<file path="config.mk">
export PLATFORM = ihp-sg13g2
export DESIGN_NAME = result_view
export DESIGN_NICKNAME = d
export VERILOG_FILES = /design/src/rtl/result_view.sv
export SDC_FILE = /design/constraint.sdc
export NUM_CORES = 1
export LEC_CHECK = 0
export BUFFER_PORTS_ARGS = -buffer_cell sg13g2_buf_2
export CORE_MARGIN = 25
export CORE_UTILIZATION = 50
export DETAILED_ROUTE_END_ITERATION = 16
export PLACE_DENSITY = 0.72
export SLEW_MARGIN = 20
export SYNTH_ARGS = -nofsm -noshare
export SYNTH_HDL_FRONTEND = slang
export SYNTH_SLANG_ARGS = --single-unit
</file>
<file path="constraint.sdc">
create_clock -name clk -period 3.02 [get_ports clk]
set_clock_uncertainty 0.2 [all_clocks]
set_input_delay 0.302 -clock clk [delete_from_list [all_inputs] [get_ports clk]]
set_output_delay 0.302 -clock clk [all_outputs]
set_load 0.005 [all_outputs]
</file>
<file path="src/rtl/result_view.sv">
// result_view: latches player scores, finds the top score and its holders,
// scrolls every score across the display, then shows the winner(s).
//
// Ports:
//   clk, rst_n     clock; asynchronous active-low reset
//   view           view selector; the block runs while view == VIEW_ID
//   player_count   number of active players, limited to MAX_PLAYERS
//   scores         packed scores; player i occupies slice i-1
//   digits         eight 4-bit codes, digit 0 in [3:0]; 4'hF means blank
//   led            bit i-1 lights for player i
//   buzzer         beeps briefly on entry to the result screen
//   result_valid   high on the result screen and on the empty screen
module result_view #(
  parameter int MAX_PLAYERS = 4,
  parameter int SCORE_W     = 7,
  parameter int TICK_CYCLES = 10_000_000,
  parameter int STEP_TICKS  = 10,
  parameter int BEEP_TICKS  = 5,
  parameter int VIEW_ID     = 2
) (
  input  logic                           clk,
  input  logic                           rst_n,
  input  logic [2:0]                     view,
  input  logic [2:0]                     player_count,
  input  logic [MAX_PLAYERS*SCORE_W-1:0] scores,
  output logic [31:0]                    digits,
  output logic [23:0]                    led,
  output logic                           buzzer,
  output logic                           result_valid
);

  localparam int TW = (TICK_CYCLES > 1) ? $clog2(TICK_CYCLES) : 1;
  localparam int SW = (STEP_TICKS > 1) ? $clog2(STEP_TICKS) : 1;
  localparam int BW = (BEEP_TICKS > 0) ? $clog2(BEEP_TICKS + 1) : 1;
  localparam logic [TW-1:0] TICK_LAST = TW'(TICK_CYCLES - 1);
  localparam logic [SW-1:0] STEP_LAST = SW'(STEP_TICKS - 1);
  localparam logic [BW-1:0] BEEP_END  = BW'(BEEP_TICKS);
  localparam logic [2:0]    VIEW_SEL  = 3'(VIEW_ID);
  localparam logic [3:0]    MAXP      = 4'(MAX_PLAYERS);

  typedef enum logic [2:0] {
    S_IDLE, S_LATCH, S_COMPUTE, S_SCROLL, S_RESULT, S_EMPTY
  } state_t;

  state_t               r_state, n_state;
  logic [SCORE_W-1:0]   r_snap [8];
  logic [SCORE_W-1:0]   n_snap [8];
  logic [SCORE_W-1:0]   w_sc   [8];
  logic [SCORE_W-1:0]   r_max, n_max;
  logic [7:0]           r_mask, n_mask;
  logic [3:0]           r_cnt, n_cnt;
  logic [2:0]           r_idx, n_idx;
  logic [2:0]           r_p, n_p;
  logic [2:0]           r_pos, n_pos;
  logic [2:0]           r_win, n_win;
  logic [2:0]           r_blk, n_blk;
  logic                 r_phase, n_phase;
  logic [TW-1:0]        r_tick, n_tick;
  logic [SW-1:0]        r_step, n_step;
  logic [BW-1:0]        r_beep, n_beep;
  logic [31:0]          r_dig, n_dig;
  logic [23:0]          r_led, n_led;
  logic                 r_buz, n_buz;
  logic                 r_rv, n_rv;

  logic [3:0]           w_cnt;
  logic                 w_tick_ev;
  logic                 w_step_ev;
  logic                 w_multi;
  logic [7:0]           w_bcd;
  logic [4:0]           w_base;
  logic [3:0]           w_nw;

  // Unused player slots read as zero so the snapshot is always 8 deep.
  for (genvar g = 0; g < 8; g++) begin : g_sc
    if (g < MAX_PLAYERS) begin : g_on
      assign w_sc[g] = scores[g*SCORE_W +: SCORE_W];
    end else begin : g_off
      assign w_sc[g] = '0;
    end
  end

  function automatic logic [7:0] bcd(input logic [SCORE_W-1:0] s);
    logic [6:0] v;
    if (32'(s) > 32'd99) v = 7'd99;
    else v = 7'(s);
    return {4'(v / 7'd10), 4'(v % 7'd10)};
  endfunction

  function automatic logic [2:0] first_bit(input logic [7:0] m);
    logic [2:0] r;
    r = '0;
    for (int i = 7; i >= 0; i--)
      if (m[i]) r = 3'(i);
    return r;
  endfunction

  // Next set bit above w, wrapping past bit 7.
  function automatic logic [2:0] next_bit(input logic [7:0] m,
                                          input logic [2:0] w);
    logic [2:0] r;
    logic [2:0] j;
    logic       hit;
    r   = w;
    hit = 1'b0;
    for (int k = 1; k < 8; k++) begin
      j = w + 3'(k);
      if (!hit && m[j]) begin
        r   = j;
        hit = 1'b1;
      end
    end
    return r;
  endfunction

  assign w_cnt = ({1'b0, player_count} > MAXP) ? MAXP
                                               : {1'b0, player_count};
  assign w_tick_ev = (r_tick == TICK_LAST);
  assign w_step_ev = w_tick_ev && (r_step == STEP_LAST);
  assign w_multi   = ($countones(r_mask) > 1);

  always_comb begin
    n_state = r_state;
    n_snap  = r_snap;
    n_cnt   = r_cnt;
    n_idx   = r_idx;
    n_max   = r_max;
    n_mask  = r_mask;
    n_p     = r_p;
    n_pos   = r_pos;
    n_tick  = r_tick;
    n_step  = r_step;
    n_beep  = r_beep;
    n_blk   = r_blk;
    n_phase = r_phase;
    n_win   = r_win;
    unique case (r_state)
      S_IDLE: begin
        if (view == VIEW_SEL) n_state = S_LATCH;
      end
      S_LATCH: begin
        n_snap  = w_sc;
        n_cnt   = w_cnt;
        n_idx   = '0;
        n_max   = '0;
        n_mask  = '0;
        n_state = (w_cnt == 4'd0) ? S_EMPTY : S_COMPUTE;
      end
      S_COMPUTE: begin
        if (r_snap[r_idx] > r_max) begin
          n_max  = r_snap[r_idx];
          n_mask = 8'b1 << r_idx;
        end else if (r_snap[r_idx] == r_max) begin
          n_mask = r_mask | (8'b1 << r_idx);
        end
        n_idx = r_idx + 3'd1;
        if ({1'b0, r_idx} == r_cnt - 4'd1) begin
          n_state = S_SCROLL;
          n_p     = '0;
          n_pos   = '0;
          n_tick  = '0;
          n_step  = '0;
        end
      end
      S_SCROLL: begin
        n_tick = w_tick_ev ? '0 : r_tick + TW'(1);
        if (w_tick_ev)
          n_step = w_step_ev ? '0 : r_step + SW'(1);
        if (w_step_ev) begin
          if (r_pos == 3'd5) begin
            n_pos = '0;
            if ({1'b0, r_p} == r_cnt - 4'd1) begin
              n_state = S_RESULT;
              n_win   = first_bit(r_mask);
              n_tick  = '0;
              n_step  = '0;
              n_beep  = '0;
              n_blk   = '0;
              n_phase = 1'b1;
            end else begin
              n_p = r_p + 3'd1;
            end
          end else begin
            n_pos = r_pos + 3'd1;
          end
        end
      end
      S_RESULT: begin
        n_tick = w_tick_ev ? '0 : r_tick + TW'(1);
        if (w_tick_ev) begin
          n_step = w_step_ev ? '0 : r_step + SW'(1);
          if (r_beep != BEEP_END) n_beep = r_beep + BW'(1);
          if (r_blk == 3'd4) begin
            n_blk   = '0;
            n_phase = ~r_phase;
          end else begin
            n_blk = r_blk + 3'd1;
          end
        end
        if (w_step_ev && w_multi) n_win = next_bit(r_mask, r_win);
      end
      S_EMPTY: ;
      default: n_state = S_IDLE;
    endcase
    if (r_state != S_IDLE && view != VIEW_SEL) n_state = S_IDLE;
  end

  // Outputs are decoded from the next-state values so the registered
  // outputs line up with the state they describe.
  always_comb begin
    n_dig  = '1;
    n_led  = '0;
    n_buz  = 1'b0;
    n_rv   = 1'b0;
    w_base = {n_pos, 2'b00};
    w_bcd  = bcd((n_state == S_RESULT) ? n_max : n_snap[n_p]);
    w_nw   = 4'($countones(n_mask));
    unique case (1'b1)
      (n_state == S_SCROLL): begin
        if (n_pos < 3'd5) begin
          n_dig[w_base +: 4]         = {1'b0, n_p} + 4'd1;
          n_dig[w_base + 5'd8 +: 4]  = w_bcd[7:4];
          n_dig[w_base + 5'd12 +: 4] = w_bcd[3:0];
        end
      end
      (n_state == S_RESULT): begin
        n_rv          = 1'b1;
        n_dig[19:16]  = {1'b0, n_win} + 4'd1;
        n_dig[27:24]  = w_bcd[7:4];
        n_dig[31:28]  = w_bcd[3:0];
        if (w_nw > 4'd1) n_dig[3:0] = w_nw;
        n_led = n_phase ? {16'h0, n_mask} : '0;
        n_buz = (n_beep != BEEP_END);
      end
      (n_state == S_EMPTY): n_rv = 1'b1;
      default: ;
    endcase
  end

  always_ff @(posedge clk or negedge rst_n) begin
    if (!rst_n) begin
      r_state <= S_IDLE;
      for (int i = 0; i < 8; i++) r_snap[i] <= '0;
      r_cnt   <= '0;
      r_idx   <= '0;
      r_max   <= '0;
      r_mask  <= '0;
      r_p     <= '0;
      r_pos   <= '0;
      r_tick  <= '0;
      r_step  <= '0;
      r_beep  <= '0;
      r_blk   <= '0;
      r_phase <= 1'b0;
      r_win   <= '0;
      r_dig   <= '1;
      r_led   <= '0;
      r_buz   <= 1'b0;
      r_rv    <= 1'b0;
    end else begin
      r_state <= n_state;
      r_snap  <= n_snap;
      r_cnt   <= n_cnt;
      r_idx   <= n_idx;
      r_max   <= n_max;
      r_mask  <= n_mask;
      r_p     <= n_p;
      r_pos   <= n_pos;
      r_tick  <= n_tick;
      r_step  <= n_step;
      r_beep  <= n_beep;
      r_blk   <= n_blk;
      r_phase <= n_phase;
      r_win   <= n_win;
      r_dig   <= n_dig;
      r_led   <= n_led;
      r_buz   <= n_buz;
      r_rv    <= n_rv;
    end
  end

  assign digits       = r_dig;
  assign led          = r_led;
  assign buzzer       = r_buz;
  assign result_valid = r_rv;

endmodule

</file>
* Word level (Yosys, flattened, before mapping)
Cells that the tools add are included.
Word-level totals: ROM bits 0, RAM bits 0, bits in registers 183, logic and storage cells 269, latch bits 0, memories 0
Operators by class: reduce and logical (&&, ||, !) cells 25, eq/ne operators 24, divide/modulo/power cells 2, muxes and demuxes 129, shifts and indexed selects 7, $mul 0, add/subtract/negate cells 36, bitwise gates (word level) 6, order comparisons 15
Operator list (count):
- $mux W3 | 44
- $mux W24 | 5
- $shift A4 B7 Y32 const A | 3
- $shiftx A4 B7 Y32 | 3
- $pmux W24 S3 | 1
- $bwmux W32 | 2
- $mux W56 | 1
- $mux W7 | 7
- $bmux W7 S3 | 2
- $pmux W3 S2 | 6
- $mux W1 | 32
- $mux W32 | 1
- $mux W4 | 8
- $mux W8 | 4
- $not A32 Y32 | 1
- $or A32 B32 Y32 | 1
- $pmux W8 S2 | 2
- $lt A3 B4 Y1 const B | 7
- $add A24 B1 Y24 const B | 1
- $eq A24 B24 Y1 const B | 1
- $bmux W1 S3 | 7
- $neg A5 Y7 | 3
- $add A3 B1 Y3 const B | 6
- $eq A3 B3 Y1 const B | 6
- other kinds (44) | 90

* Depth between registers and ports, before layout
Gate-level depths: netlist of run 1.
depth after elaboration 39, mapped depth 23

* Least setup slack after synthesis of run 1
OpenSTA, ideal clock, no wires.
path kind register to register, start point reg r_tick[0], end point reg r_dig[12], in the netlist digits[12], data required time 2682 ps, period minus slack after synthesis 2857 ps, cell stages (with the launch flop) 23, data arrival time 2519 ps, buffers on the path 7, slack 163 ps, cell sequence dfrbpq_1 buf_8 nand4_1 buf_2 nor4_2 and3_1 buf_2 nand3_1 mux2_1 buf_2 buf_8 mux2_1 a221oi_1 a21oi_1 a21o_1 buf_4 or2_1 buf_4 a22oi_1 a21oi_1 o21ai_1 nand2_1 a221oi_1
On the way: cells in the longest elaborated chain, start to end 17, elaborated cells on any way between the ends 39, classes of those cells add/sub (6); div (2); order compare (2); eq/ne (3); shift (6); mux (16); bitwise (3); reduce/logical (1)
Ends and longest elaborated chain:
- start: declaration | line 58 | logic [TW-1:0] r_tick, n_tick;
- start signal: assignment | line 269 | r_tick <= n_tick;
- $eq A24 B24 Y1 * | line 118 | assign w_tick_ev = (r_tick == TICK_LAST);
- $logic_and A1 B1 Y1 * | line 119 | assign w_step_ev = w_tick_ev && (r_step == STEP_LAST);
- $mux W3 | line 169 | if (w_step_ev) begin
- $pmux W3 S2 | line 137 | unique case (r_state)
- $not A3 Y4 (implied by the code) | line 216 | w_bcd = bcd((n_state == S_RESULT) ? n_max : n_snap[n_p]);
- $bmux W7 S3 | line 216
- $mux W7 (implied by the code) (2 in series) | line 216
- $mux W7 | line 216
- $gt A7 B7 Y1 | line 85 | if (32'(s) > 32'd99) v = 7'd99;
- $mux W7 | line 85
- $div A7 B4 Y7 | line 87 | return {4'(v / 7'd10), 4'(v % 7'd10)};
- $shiftx A4 B7 Y32 | line 222 | n_dig[w_base + 5'd8 +: 4] = w_bcd[7:4];
- $bwmux W32 | line 222
- $bwmux W32 | line 223 | n_dig[w_base + 5'd12 +: 4] = w_bcd[3:0];
- $mux W32 | line 220 | if (n_pos < 3'd5) begin
- $mux W12 * | line 218 | unique case (1'b1)
- end signal: assignment | line 275 | r_dig <= n_dig;
- end: declaration | line 61 | logic [31:0] r_dig, n_dig;
Mark *: on every way between the ends. The rest lies on a longest branch, timed or not. The select of a mux whose other input is x is not followed. A chain may end at the register's enable or synchronous reset.

* Worst setup path after layout of run 1
start point reg r_idx[1], end point reg r_dig[12], in the netlist digits[12]
On the way: cells in the longest elaborated chain, start to end 16, elaborated cells on any way between the ends 45, classes of those cells add/sub (6); div (2); order compare (3); eq/ne (3); shift (6); mux (21); bitwise (4)
Ends and longest elaborated chain:
- start: declaration | line 52 | logic [2:0] r_idx, n_idx;
- start signal: assignment | line 264 | r_idx <= n_idx;
- $not A3 Y4 (implied by the code) / $eq A3 B4 Y1 (equally long branches) | line 150, 151, 157
- $bmux W7 S3 / $mux W3 (equally long branches) | line 150, 151, 157
- $mux W7 (implied by the code) / $pmux W3 S2 (equally long branches) | line 150, 151, 137
- $mux W7 (implied by the code) / $not A3 Y4 (equally long branches) | line 150, 151, 216
- $gt A7 B7 Y1 / $bmux W7 S3 (equally long branches) | line 150, 216
- $mux W7, on equally long branches | line 150, 216
- $pmux W7 S2 / $mux W7 (equally long branches) | line 137, 216
- $mux W7 | line 216
- $gt A7 B7 Y1 | line 85
- $mux W7 | line 85
- $div A7 B4 Y7 | line 87
- $shiftx A4 B7 Y32 | line 222
- $bwmux W32 | line 222
- $bwmux W32 | line 223
- $mux W32 | line 220
- $mux W12 * | line 218
Marked as above.

==> results.py, run 1 <==
metrics = {
    "global_route": {
        "grt-ovfl-total": 0,
        "grt_pass1_vias": 10100,
        "grtUsagemetal2_pct": 23.7,
        "grtUsagemetal4_pct": 0.300,
        "grt_first_pass_wirelength_um": 67300,
        "busiest_layer": "Metal2",
        "grt_start_max_net_pins": 17,
        "track_usage_pct": 9.07,
        "antenna_found_initial": 0,
        "metal3_usage_pct": 13.4,
    },
    "sta": {
        "finalSetupViolCount": 11,
        "maxSlewViolCount": 0,
        "setup_slack_ps": -108,
        "tightest_slew_ps": 411,
        "drv_fanout": 1,
        "hold_violations": 0,
        "slew_headroom_pct": 83.6,
        "rsz0062_at_grt": "true",
        "period_share_pct": 104,
        "max_freq_mhz": 320,
        "period_needed_ps": 3130,
    },
    "pwr": {
        "powerDensity_nw_per_um2": 414,
        "p_total_w": 0.00991,
        "peakVddDrop_mv": 17.5,
        "leakage_nw": 1110,
    },
    "finish": {
        "final_cell_mix": "buf_1, dfrbpq_1, buf_2, nor2_1, o21ai_1",
        "fin_cells": 1615,
        "drive_gt1_share_pct": 16.2,
        "n_fill_cell": 2012,
        "layout.nets": 1648,
        "syn2layout_area_growth_pct": 20.6,
        "final_common_cell": "buf_1",
        "insertedDiodeCount": 0,
    },
    "run_status": {
        "violations": "fanout limit, setup timing",
        "status": "finished with violations",
    },
    "setup_path": {
        "r2r_start": "r_idx[1]",
        "startpoint_type": "flip-flop",
        "rr_endpoint": "digits[12]",
        "worstPathRequired_ps": 3020,
        "arrival_ps": 3120,
        "worstRegToRegCells": 19,
        "critPathCaptureType": "flip-flop",
        "worst-setup-path-type": "flip-flop to flip-flop",
        "crit_fanout": 8,
        "rrSetupSlack_ps": -110,
    },
    "route": {
        "dr.pass1.iters": 4,
        "ant_nets": 0,
        "wl_um": 43600,
        "wl_per_cell_um": 27.0,
        "vias_per_cell": 6.50,
        "drt_iter0_drc": 720,
        "drt_drc_violations_left": 0,
        "routed-via-count": 10500,
    },
    "min_path": {
        "worstHoldEndpoint": "r_state[1]",
        "hold_class": "input pin to flip-flop",
        "holdCritStartpoint": "view[2]",
        "holdPathStages": 4,
    },
    "floorplanning": {
        "die_w_um": 249,
        "die_h_um": 249,
        "design.core.area_sq_um": 39100,
        "die_area_sq_um": 62100,
        "start_util_pct": 50.8,
        "nWellTaps": 0,
        "rows": 52,
        "io_pins": 94,
    },
    "cts": {
        "cts_buffers": 49,
        "cts_tree": "done",
        "cts_root_buffer": "buf_8",
        "cts_buffer_depth": 3,
        "numClockSinks": 165,
        "clkTransAtPathRegs_ps": 30,
        "clk_latency_ps": 380,
        "cts_max_level": 5,
    },
    "yosys": {
        "avgSynthCellArea_sq_um": 15.4,
        "seq_area_frac_synth_pct": 40.7,
        "yosysWarnings": 1,
        "ys_seq_elements": 165,
        "synth_area_sq_um": 19900,
        "synth.distinct_cells": 39,
        "netlist_instances": 1292,
    },
    "place": {
        "dp_hpwl_um": 32500,
        "io_buffers": 77,
        "place.gp.congestion": 0.508,
        "dp.cells": 1465,
    },
    "job": {
        "drv_cap": 0,
    },
}
-- repair_timing --
item	CTS	global route
endpoints found under the hold margin	32	0
setup endpoints to repair	26	28
hold buffers	34	0
pin swaps	24	49
gates resized for setup	24	56
setup buffers	23	42
-- flip-flops by register name (all words and copies together) (netlist names) --
signal        cells
buzzer            1
digits           32
led               8
r_beep            3
r_blk             3
r_cnt             3
r_idx             3
r_mask            8
r_max             7
r_p               3
r_phase           1
r_pos             3
r_snap           56
r_state           2
r_step            4
r_tick           24
r_win             3
result_valid      1
-- critical path, stage by stage (launching register included) --
cell and delay, ps:
dfrbpq_2 230, buf_8 110, mux2_1 170, nor2_1 100, nor4_2 50, buf_2 90
buf_1 90, a21oi_1 80, o21ai_1 100, buf_1 100, a21oi_2 160, a21oi_2 150
a221oi_1 290, nor2b_2 150, a221oi_1 230, a21oi_1 120, o21ai_1 130, buf_2 140
nand2_2 50, a221oi_1 200
-- where the power goes --
| group | internal, W | switching [W] | total, W |
|---|---|---|---|
| logic | 0.00184 | 0.00210 | 0.00393 |
| clock network | 0.00158 | 0.000746 | 0.00232 |
| registers | 0.00347 | 0.000182 | 0.00366 |
| total | 0.00689 | 0.00302 | 0.00991 |
-- through the flow --
stage	TNS, ps	hold slack, ps	utilization (%)	setup slack (ps)	cell area [sq um]
floorplan	0	61.5	-	163	20000
global placement	-98.6	74.9	53.9	-29.2	21000
detailed placement	-1630	76.0	53.9	-134	21000
CTS	-2.23	0.881	59.9	-2.23	23400
global route	-4710	34.9	61.3	-336	23900
finish	-516	36.7	61.3	-108	23900
-- worst max path at each step --
stage	slack, ps	end	from	depth (start not counted)
after floorplan	160	digits[12]	r_tick[0]	22
after global placement	-30	digits[12]	r_idx[1]	17
after detailed placement	-130	digits[12]	r_idx[1]	18
after CTS	-2	digits[12]	r_idx[2]	19
after global routing	-340	digits[12]	r_tick[0]	18
final	-110	digits[12]	r_idx[1]	19
-- area by class of cell --
class / instances / area [sq um] / share of cell area (%)
clock buffers: 49 / 1500 / 6.28
clock inverters: 5 / 27.2 / 0.114
inverters: 97 / 533 / 2.23
multi-input cells: 900 / 10000 / 41.8
flip-flops and latches: 165 / 8100 / 33.8
tie cells: 16 / 116 / 0.485
repair buffers: 383 / 3650 / 15.2
-- cell usage after synthesis, drive strengths merged --
master  count  share of area, %
a21o       31               2.0
a21oi      86               4.1
a221oi     35               2.6
a22oi      30               1.6
and2       57               2.6
and3        7              0.45
and4       10              0.73
buf       129               7.1
dfrbpq    165                41
inv        97               2.7
mux2       69               6.3
mux4       19               3.6
nand2      92               3.4
nand2b     29               1.4
nand3      48               2.2
nand3b     11              0.70
nand4       5              0.27
nor2      116               4.2
nor2b      20              0.95
nor3       42               2.0
nor4       25               1.7
o21ai     106               4.8
or2        27               1.2
or3         5              0.32
or4         2              0.15
tielo       1             0.037
xnor2      17               1.2
xor2       11              0.80
-- cells by family after synthesis --
group | count (synthesis) | synth area share, %
xor gates and xnor gates | 28 | 2.05
muxes | 88 | 9.95
DFF | 165 | 40.7
AOI/OAI and AO/OA | 288 | 15.1
buffers and inverters | 226 | 9.81
and+or+nand+nor | 496 | 22.3
other | 1 | 0.0366
-- per-layer routing --
metal,routed length (um),part of all wire [%]
Metal2,23200,53
Metal3,17900,41
Metal4,2430,5.6
Metal5,27,0.062
(Power assumes the default switching activity.)
==> inputs of run 2 (changes only) <==
--- a/config.mk
+++ b/config.mk
@@ -9,8 +9,7 @@
 export CORE_MARGIN = 25
 export CORE_UTILIZATION = 50
 export DETAILED_ROUTE_END_ITERATION = 16
-export PLACE_DENSITY = 0.72
-export SLEW_MARGIN = 20
+export PLACE_DENSITY = 0.7
 export SYNTH_ARGS = -nofsm -noshare
 export SYNTH_HDL_FRONTEND = slang
 export SYNTH_SLANG_ARGS = --single-unit
==> constraint.sdc (replaced) <==
create_clock -name clk -period 3.7 [get_ports clk]
set_clock_uncertainty 0.2 [all_clocks]
set_input_delay 0.37 -clock clk [delete_from_list [all_inputs] [get_ports clk]]
set_output_delay 0.37 -clock clk [all_outputs]
set_load 0.005 [all_outputs]
==> run 2 against run 1 <==
The flow finishes with violations (fanout limit). Non-clock buffer count fell by 159. Global-route usage shrank 0.36 points. Sequential share of layout area up 2.7 points. Combinational power fell by 35%. Worst setup slack gained 310 ps. Clock power down 19%. Largest power group is now registers. Highest routed layer unchanged.
==> results.py, run 2 (same netlist as run 1, synthesis figures left out) <==
metrics = {
    "cts": {
        "numClockSinks": 165,
        "clkTransAtPathRegs_ps": 30,
        "cts_buffer_depth": 3,
        "cts_tree": "done",
        "cts_max_level": 5,
        "cts_buffers": 49,
        "cts_root_buffer": "buf_8",
        "clk_latency_ps": 370,
    },
    "sta": {
        "tightest_slew_ps": 567,
        "maxSlewViolCount": 0,
        "rsz0062_at_grt": "false",
        "max_freq_mhz": 286,
        "setup_slack_ps": 206,
        "finalSetupViolCount": 0,
        "drv_fanout": 1,
        "hold_violations": 0,
        "period_share_pct": 94.4,
        "period_needed_ps": 3490,
        "hold_ws_ps": 28.1,
        "slew_headroom_pct": 77.4,
        "fin_setup_tns_ps": 0,
    },
    "place": {
        "place_area_sq_um": 20100,
        "io_buffers": 77,
        "pre_cts_ws_ps": 165,
        "dp_hpwl_um": 31600,
        "place.gp.congestion": 0.499,
    },
    "route": {
        "wl_um": 41000,
        "wl_metal3_um": 17100,
        "wl_per_cell_um": 28.1,
        "dr.pass1.iters": 4,
        "routed-via-count": 9738,
        "wl_metal2_um": 21400,
        "drt_drc_violations_left": 0,
        "vias_per_cell": 6.69,
        "ant_nets": 0,
        "drt_iter0_drc": 587,
        "wl_metal4_um": 2370,
    },
    "floorplanning": {
        "die_w_um": 249,
        "start_util_pct": 50.8,
        "design.core.area_sq_um": 39100,
        "die_h_um": 249,
        "nWellTaps": 0,
        "die_area_sq_um": 62100,
        "io_pins": 94,
        "rows": 52,
    },
    "pwr": {
        "leakage_nw": 1180,
        "p_total_w": 0.00742,
        "peakVddDrop_mv": 7.44,
        "powerDensity_nw_per_um2": 335,
    },
    "setup_path": {
        "critPathCaptureType": "flip-flop",
        "worst-setup-path-type": "flip-flop to flip-flop",
        "worstPathRequired_ps": 3710,
        "crit_fanout": 8,
        "arrival_ps": 3510,
        "startpoint_type": "flip-flop",
    },
    "global_route": {
        "grt-ovfl-total": 0,
        "track_usage_pct": 8.70,
        "antenna_found_initial": 0,
        "grt_first_pass_wirelength_um": 64700,
        "grt_pass1_vias": 9644,
        "grt_start_max_net_pins": 17,
    },
    "finish": {
        "largest_register_ff_count": 56,
        "n_fill_cell": 2151,
        "insertedDiodeCount": 0,
        "multi_input_area_sq_um": 9830,
        "final_common_cell": "dfrbpq_1",
        "final_cell_mix": "dfrbpq_1, nor2_1, buf_1, o21ai_1, inv_1",
        "syn2layout_area_growth_pct": 11.4,
        "register_area_sq_um": 8080,
        "drive_gt1_share_pct": 11.2,
        "fin_area_sq_um": 22100,
        "layout.nets": 1489,
        "top_register": "r_snap",
    },
    "run_status": {
        "violations": "fanout limit",
        "status": "finished with violations",
    },
    "job": {
        "drv_cap": 0,
    },
    "min_path": {
        "hold_class": "input pin to flip-flop",
    },
}
[run 2: changes by cell type in the layout (fill, tap and decap cells not counted), moves of 7 or more]
| cell | before | now |
|---|---|---|
| buf_1 | 208 | 110 |
| buf_2 | 119 | 88 |
| buf_8 | 50 | 33 |
| dfrbpq_1 | 157 | 165 |
| dfrbpq_2 | 8 | 0 |
| dlygate4sd3_1 | 34 | 26 |
| nor2_1 | 109 | 116 |
| nor2_2 | 7 | 0 |
[run 2: cell type report]
cell class / instances / share of cell area (%)
Multi-Input combinational cell: 900 / 44.4
Sequential cell: 165 / 36.6
Timing Repair Buffer: 224 / 9.14
Clock buffer: 49 / 6.80
Inverter: 97 / 2.40
Tie cell: 16 / 0.525
Clock inverter: 5 / 0.123
[run 2: path summary, 6_finish.rpt]
| kind | start | to | slack (ps) | cells after the start |
|---|---|---|---|---|
| max | r_tick[0] | digits[19] | 210 | 17 |
| min | scores[9] | r_snap[44] | 30 | 2 |
| max reg2reg | r_tick[0] | digits[19] | 210 | 17 |
| min reg2reg | r_snap[10] | r_snap[10] | 80 | 1 |
| max in group asynchronous | rst_n | r_tick[18] | 2380 | 4 |
| min in group asynchronous | rst_n | r_snap[20] | 80 | 1 |
[run 2: critical path: stages (launching register included)]
cell and delay (ps):
dfrbpq_1 220, nand4_1 220, nor4_2 200, and3_1 240, nand3_1 220, mux2_1 270
buf_2 230, mux4_1 280, nor2b_1 80, a21oi_2 120, a21o_1 220, buf_1 140
nor2_1 80, a221oi_1 110, a21oi_1 110, nor3_2 130, inv_1 100, a221oi_1 160
[run 2: timing repair]
action	4_1_cts	5_1_grt
endpoints found under the setup margin	0	18
hold buffers	21	5
hold endpoints to repair	21	5
gates resized for setup	0	5
setup buffers	0	8
[run 2: metrics by stage]
stage	util, %	std cells
2_1_floorplan	-	1307
3_3_place_gp	51.4	1368
3_5_place_dp	51.4	1368
4_1_cts	56.2	1443
5_1_grt	56.6	1456
6_report	56.6	1456
[run 2: routing by layer]
layer | vias up | share of wire, % | track usage, %
Metal1 | 4892 | - | -
Metal2 | 4479 | 52 | 22.5
Metal3 | 363 | 42 | 13.0
Metal4 | 4 | 5.8 | 0.279
Metal5 | - | 0.13 | 0
[run 2: report_power, final]
group          internal, W  switching [W]
registers          0.00283       0.000144
clock network      0.00129       0.000604
logic              0.00106        0.00149
total              0.00518        0.00224
==> inputs of run 3 (changes only) <==
--- a/config.mk
+++ b/config.mk
@@ -6,10 +6,12 @@
 export NUM_CORES = 1
 export LEC_CHECK = 0
 export BUFFER_PORTS_ARGS = -buffer_cell sg13g2_buf_2
+export CELL_PAD_IN_SITES_DETAIL_PLACEMENT = 0
+export CELL_PAD_IN_SITES_GLOBAL_PLACEMENT = 1
 export CORE_MARGIN = 25
-export CORE_UTILIZATION = 50
+export CORE_UTILIZATION = 49
 export DETAILED_ROUTE_END_ITERATION = 16
-export PLACE_DENSITY = 0.7
+export PLACE_DENSITY_LB_ADDON = 0.1
 export SYNTH_ARGS = -nofsm -noshare
 export SYNTH_HDL_FRONTEND = slang
 export SYNTH_SLANG_ARGS = --single-unit
==> constraint.sdc (replaced) <==
create_clock -name clk -period 3.5 [get_ports clk]
set_clock_uncertainty 0.2 [all_clocks]
set_input_delay 0.35 -clock clk [delete_from_list [all_inputs] [get_ports clk]]
set_output_delay 0.35 -clock clk [all_outputs]
set_load 0.005 [all_outputs]
==> run 3 against run 2 <==
The run still ends with fanout limit unresolved. Utilization up 0.72 points. Flip-flop and latch count unchanged. Non-clock buffer count up 43. Sequential share of layout area down 0.79 points. Die area up 1.6%. Worst setup slack worse by 2.4 ps. Routed wire length up 5.5%. Global-route usage up 0.35 points. Combinational power up 10%. Critical endpoint is now digits[3]. Largest cell class unchanged. Largest power group unchanged.
==> results.py, run 3 (same netlist as run 1, synthesis figures left out) <==
metrics = {
    "pwr": {
        "powerDensity_nw_per_um2": 353,
        "peakVddDrop_mv": 7.51,
        "p_total_w": 0.00799,
        "leakage_nw": 1180,
    },
    "setup_path": {
        "worst-setup-path-type": "flip-flop to flip-flop",
        "crit_fanout": 8,
        "startpoint_type": "flip-flop",
        "critPathCaptureType": "flip-flop",
        "worstPathRequired_ps": 3560,
        "arrival_ps": 3360,
    },
    "sta": {
        "period_share_pct": 94.2,
        "maxSlewViolCount": 0,
        "period_needed_ps": 3300,
        "tightest_slew_ps": 576,
        "fin_setup_tns_ps": 0,
        "hold_violations": 0,
        "slew_headroom_pct": 77.0,
        "finalSetupViolCount": 0,
        "drv_fanout": 1,
        "max_freq_mhz": 303,
        "hold_ws_ps": 55.4,
    },
    "cts": {
        "numClockSinks": 165,
        "cts_buffer_depth": 3,
        "cts_max_level": 5,
        "cts_root_buffer": "buf_8",
        "clk_latency_ps": 380,
        "cts_tree": "done",
        "cts_buffers": 49,
        "clkTransAtPathRegs_ps": 30,
    },
    "global_route": {
        "antenna_found_initial": 0,
        "track_usage_pct": 9.05,
        "grt_pass1_vias": 9815,
        "grt_first_pass_wirelength_um": 67200,
        "grt-ovfl-total": 0,
        "grt_start_max_net_pins": 17,
    },
    "route": {
        "wl_metal2_um": 23400,
        "wl_metal4_um": 1280,
        "drt_drc_violations_left": 0,
        "routed-via-count": 9708,
        "drt_iter0_drc": 576,
        "wl_metal3_um": 18500,
        "dr.pass1.iters": 5,
        "wl_um": 43200,
        "ant_nets": 0,
        "wl_per_cell_um": 28.8,
        "vias_per_cell": 6.48,
    },
    "floorplanning": {
        "start_util_pct": 50.3,
        "die_area_sq_um": 63100,
        "die_w_um": 251,
        "die_h_um": 251,
        "rows": 52,
        "io_pins": 94,
        "nWellTaps": 0,
        "design.core.area_sq_um": 39400,
    },
    "min_path": {
        "hold_class": "input pin to flip-flop",
    },
    "finish": {
        "largest_register_ff_count": 56,
        "syn2layout_area_growth_pct": 13.9,
        "utilization_pct": 57.3,
        "final_cell_mix": "dfrbpq_1, buf_1, nor2_1, o21ai_1, inv_1",
        "top_register": "r_snap",
        "final_common_cell": "dfrbpq_1",
        "drive_gt1_share_pct": 12.1,
        "layout.nets": 1532,
        "insertedDiodeCount": 0,
        "fin_area_sq_um": 22600,
    },
    "place": {
        "place.gp.congestion": 0.489,
        "place_area_sq_um": 20300,
        "io_buffers": 77,
        "dp_hpwl_um": 33400,
    },
    "run_status": {
        "status": "finished with violations",
        "violations": "fanout limit",
    },
    "job": {
        "drv_cap": 0,
    },
}
-- run 3: metrics by stage --
step	instances	setup slack [ps]
floorplan	1307	643
global placement	1390	87.6
detailed placement	1390	80.1
CTS	1476	60.3
global route	1499	-11.2
finish	1499	204
-- run 3: layer usage --
metal   part of all wire, %  global-route usage [%]  vias up
Metal1                    -                       -     4984
Metal2                   54                    23.1     4511
Metal3                   43                    14.0      213
Metal4                  3.0                  0.0276        0
Metal5                    0                       0        -
-- run 3: area by class of cell --
type | count | area, sq um
clock buffers | 49 | 1500
clock inverters | 5 | 27.2
fillers | 2180 | 16800
inverters | 97 | 533
multi-input cells | 900 | 9850
flip-flops and latches | 165 | 8090
tie cells | 16 | 116
repair buffers | 267 | 2490
-- run 3: path summary, 6_finish.rpt --
kind | start | to | slack (ps) | cells after the start
worst max-delay path | r_idx[1] | digits[3] | 200 | 19
max in group asynchronous | rst_n | r_snap[48] | 2090 | 5
min in group asynchronous | rst_n | r_pos[1] | 230 | 2
worst max register to register | r_idx[1] | digits[3] | 200 | 19
worst min register to register | r_snap[24] | r_snap[24] | 80 | 1
worst min-delay path | view[0] | r_state[1] | 60 | 4
-- run 3: worst max-delay path, stage by stage (launching register included) --
cell	delay (ps)
dfrbpq_2	220
buf_1	170
nor2b_1	240
nor2b_1	170
nor4_2	60
buf_1	90
a21oi_1	80
o21ai_1	100
a221oi_1	170
a21o_2	160
buf_1	130
buf_1	180
a21oi_1	120
a221oi_1	200
xnor2_1	240
o21ai_1	130
nor4_2	230
and2_1	150
nand2b_1	60
a21o_1	110
-- run 3: power breakdown --
group	switching, W	total, W	internal, W
sequential	0.000165	0.00316	0.00299
clock	0.000654	0.00202	0.00136
combinational	0.00162	0.00281	0.00119
total	0.00244	0.00799	0.00554
-- run 3: what timing repair did --
| item | CTS | global route |
|---|---|---|
| setup buffers | 0 | 23 |
| setup endpoints to repair | 0 | 23 |
| gates resized for setup | 0 | 20 |
| hold buffers | 32 | 0 |
| hold endpoints to repair | 31 | 0 |
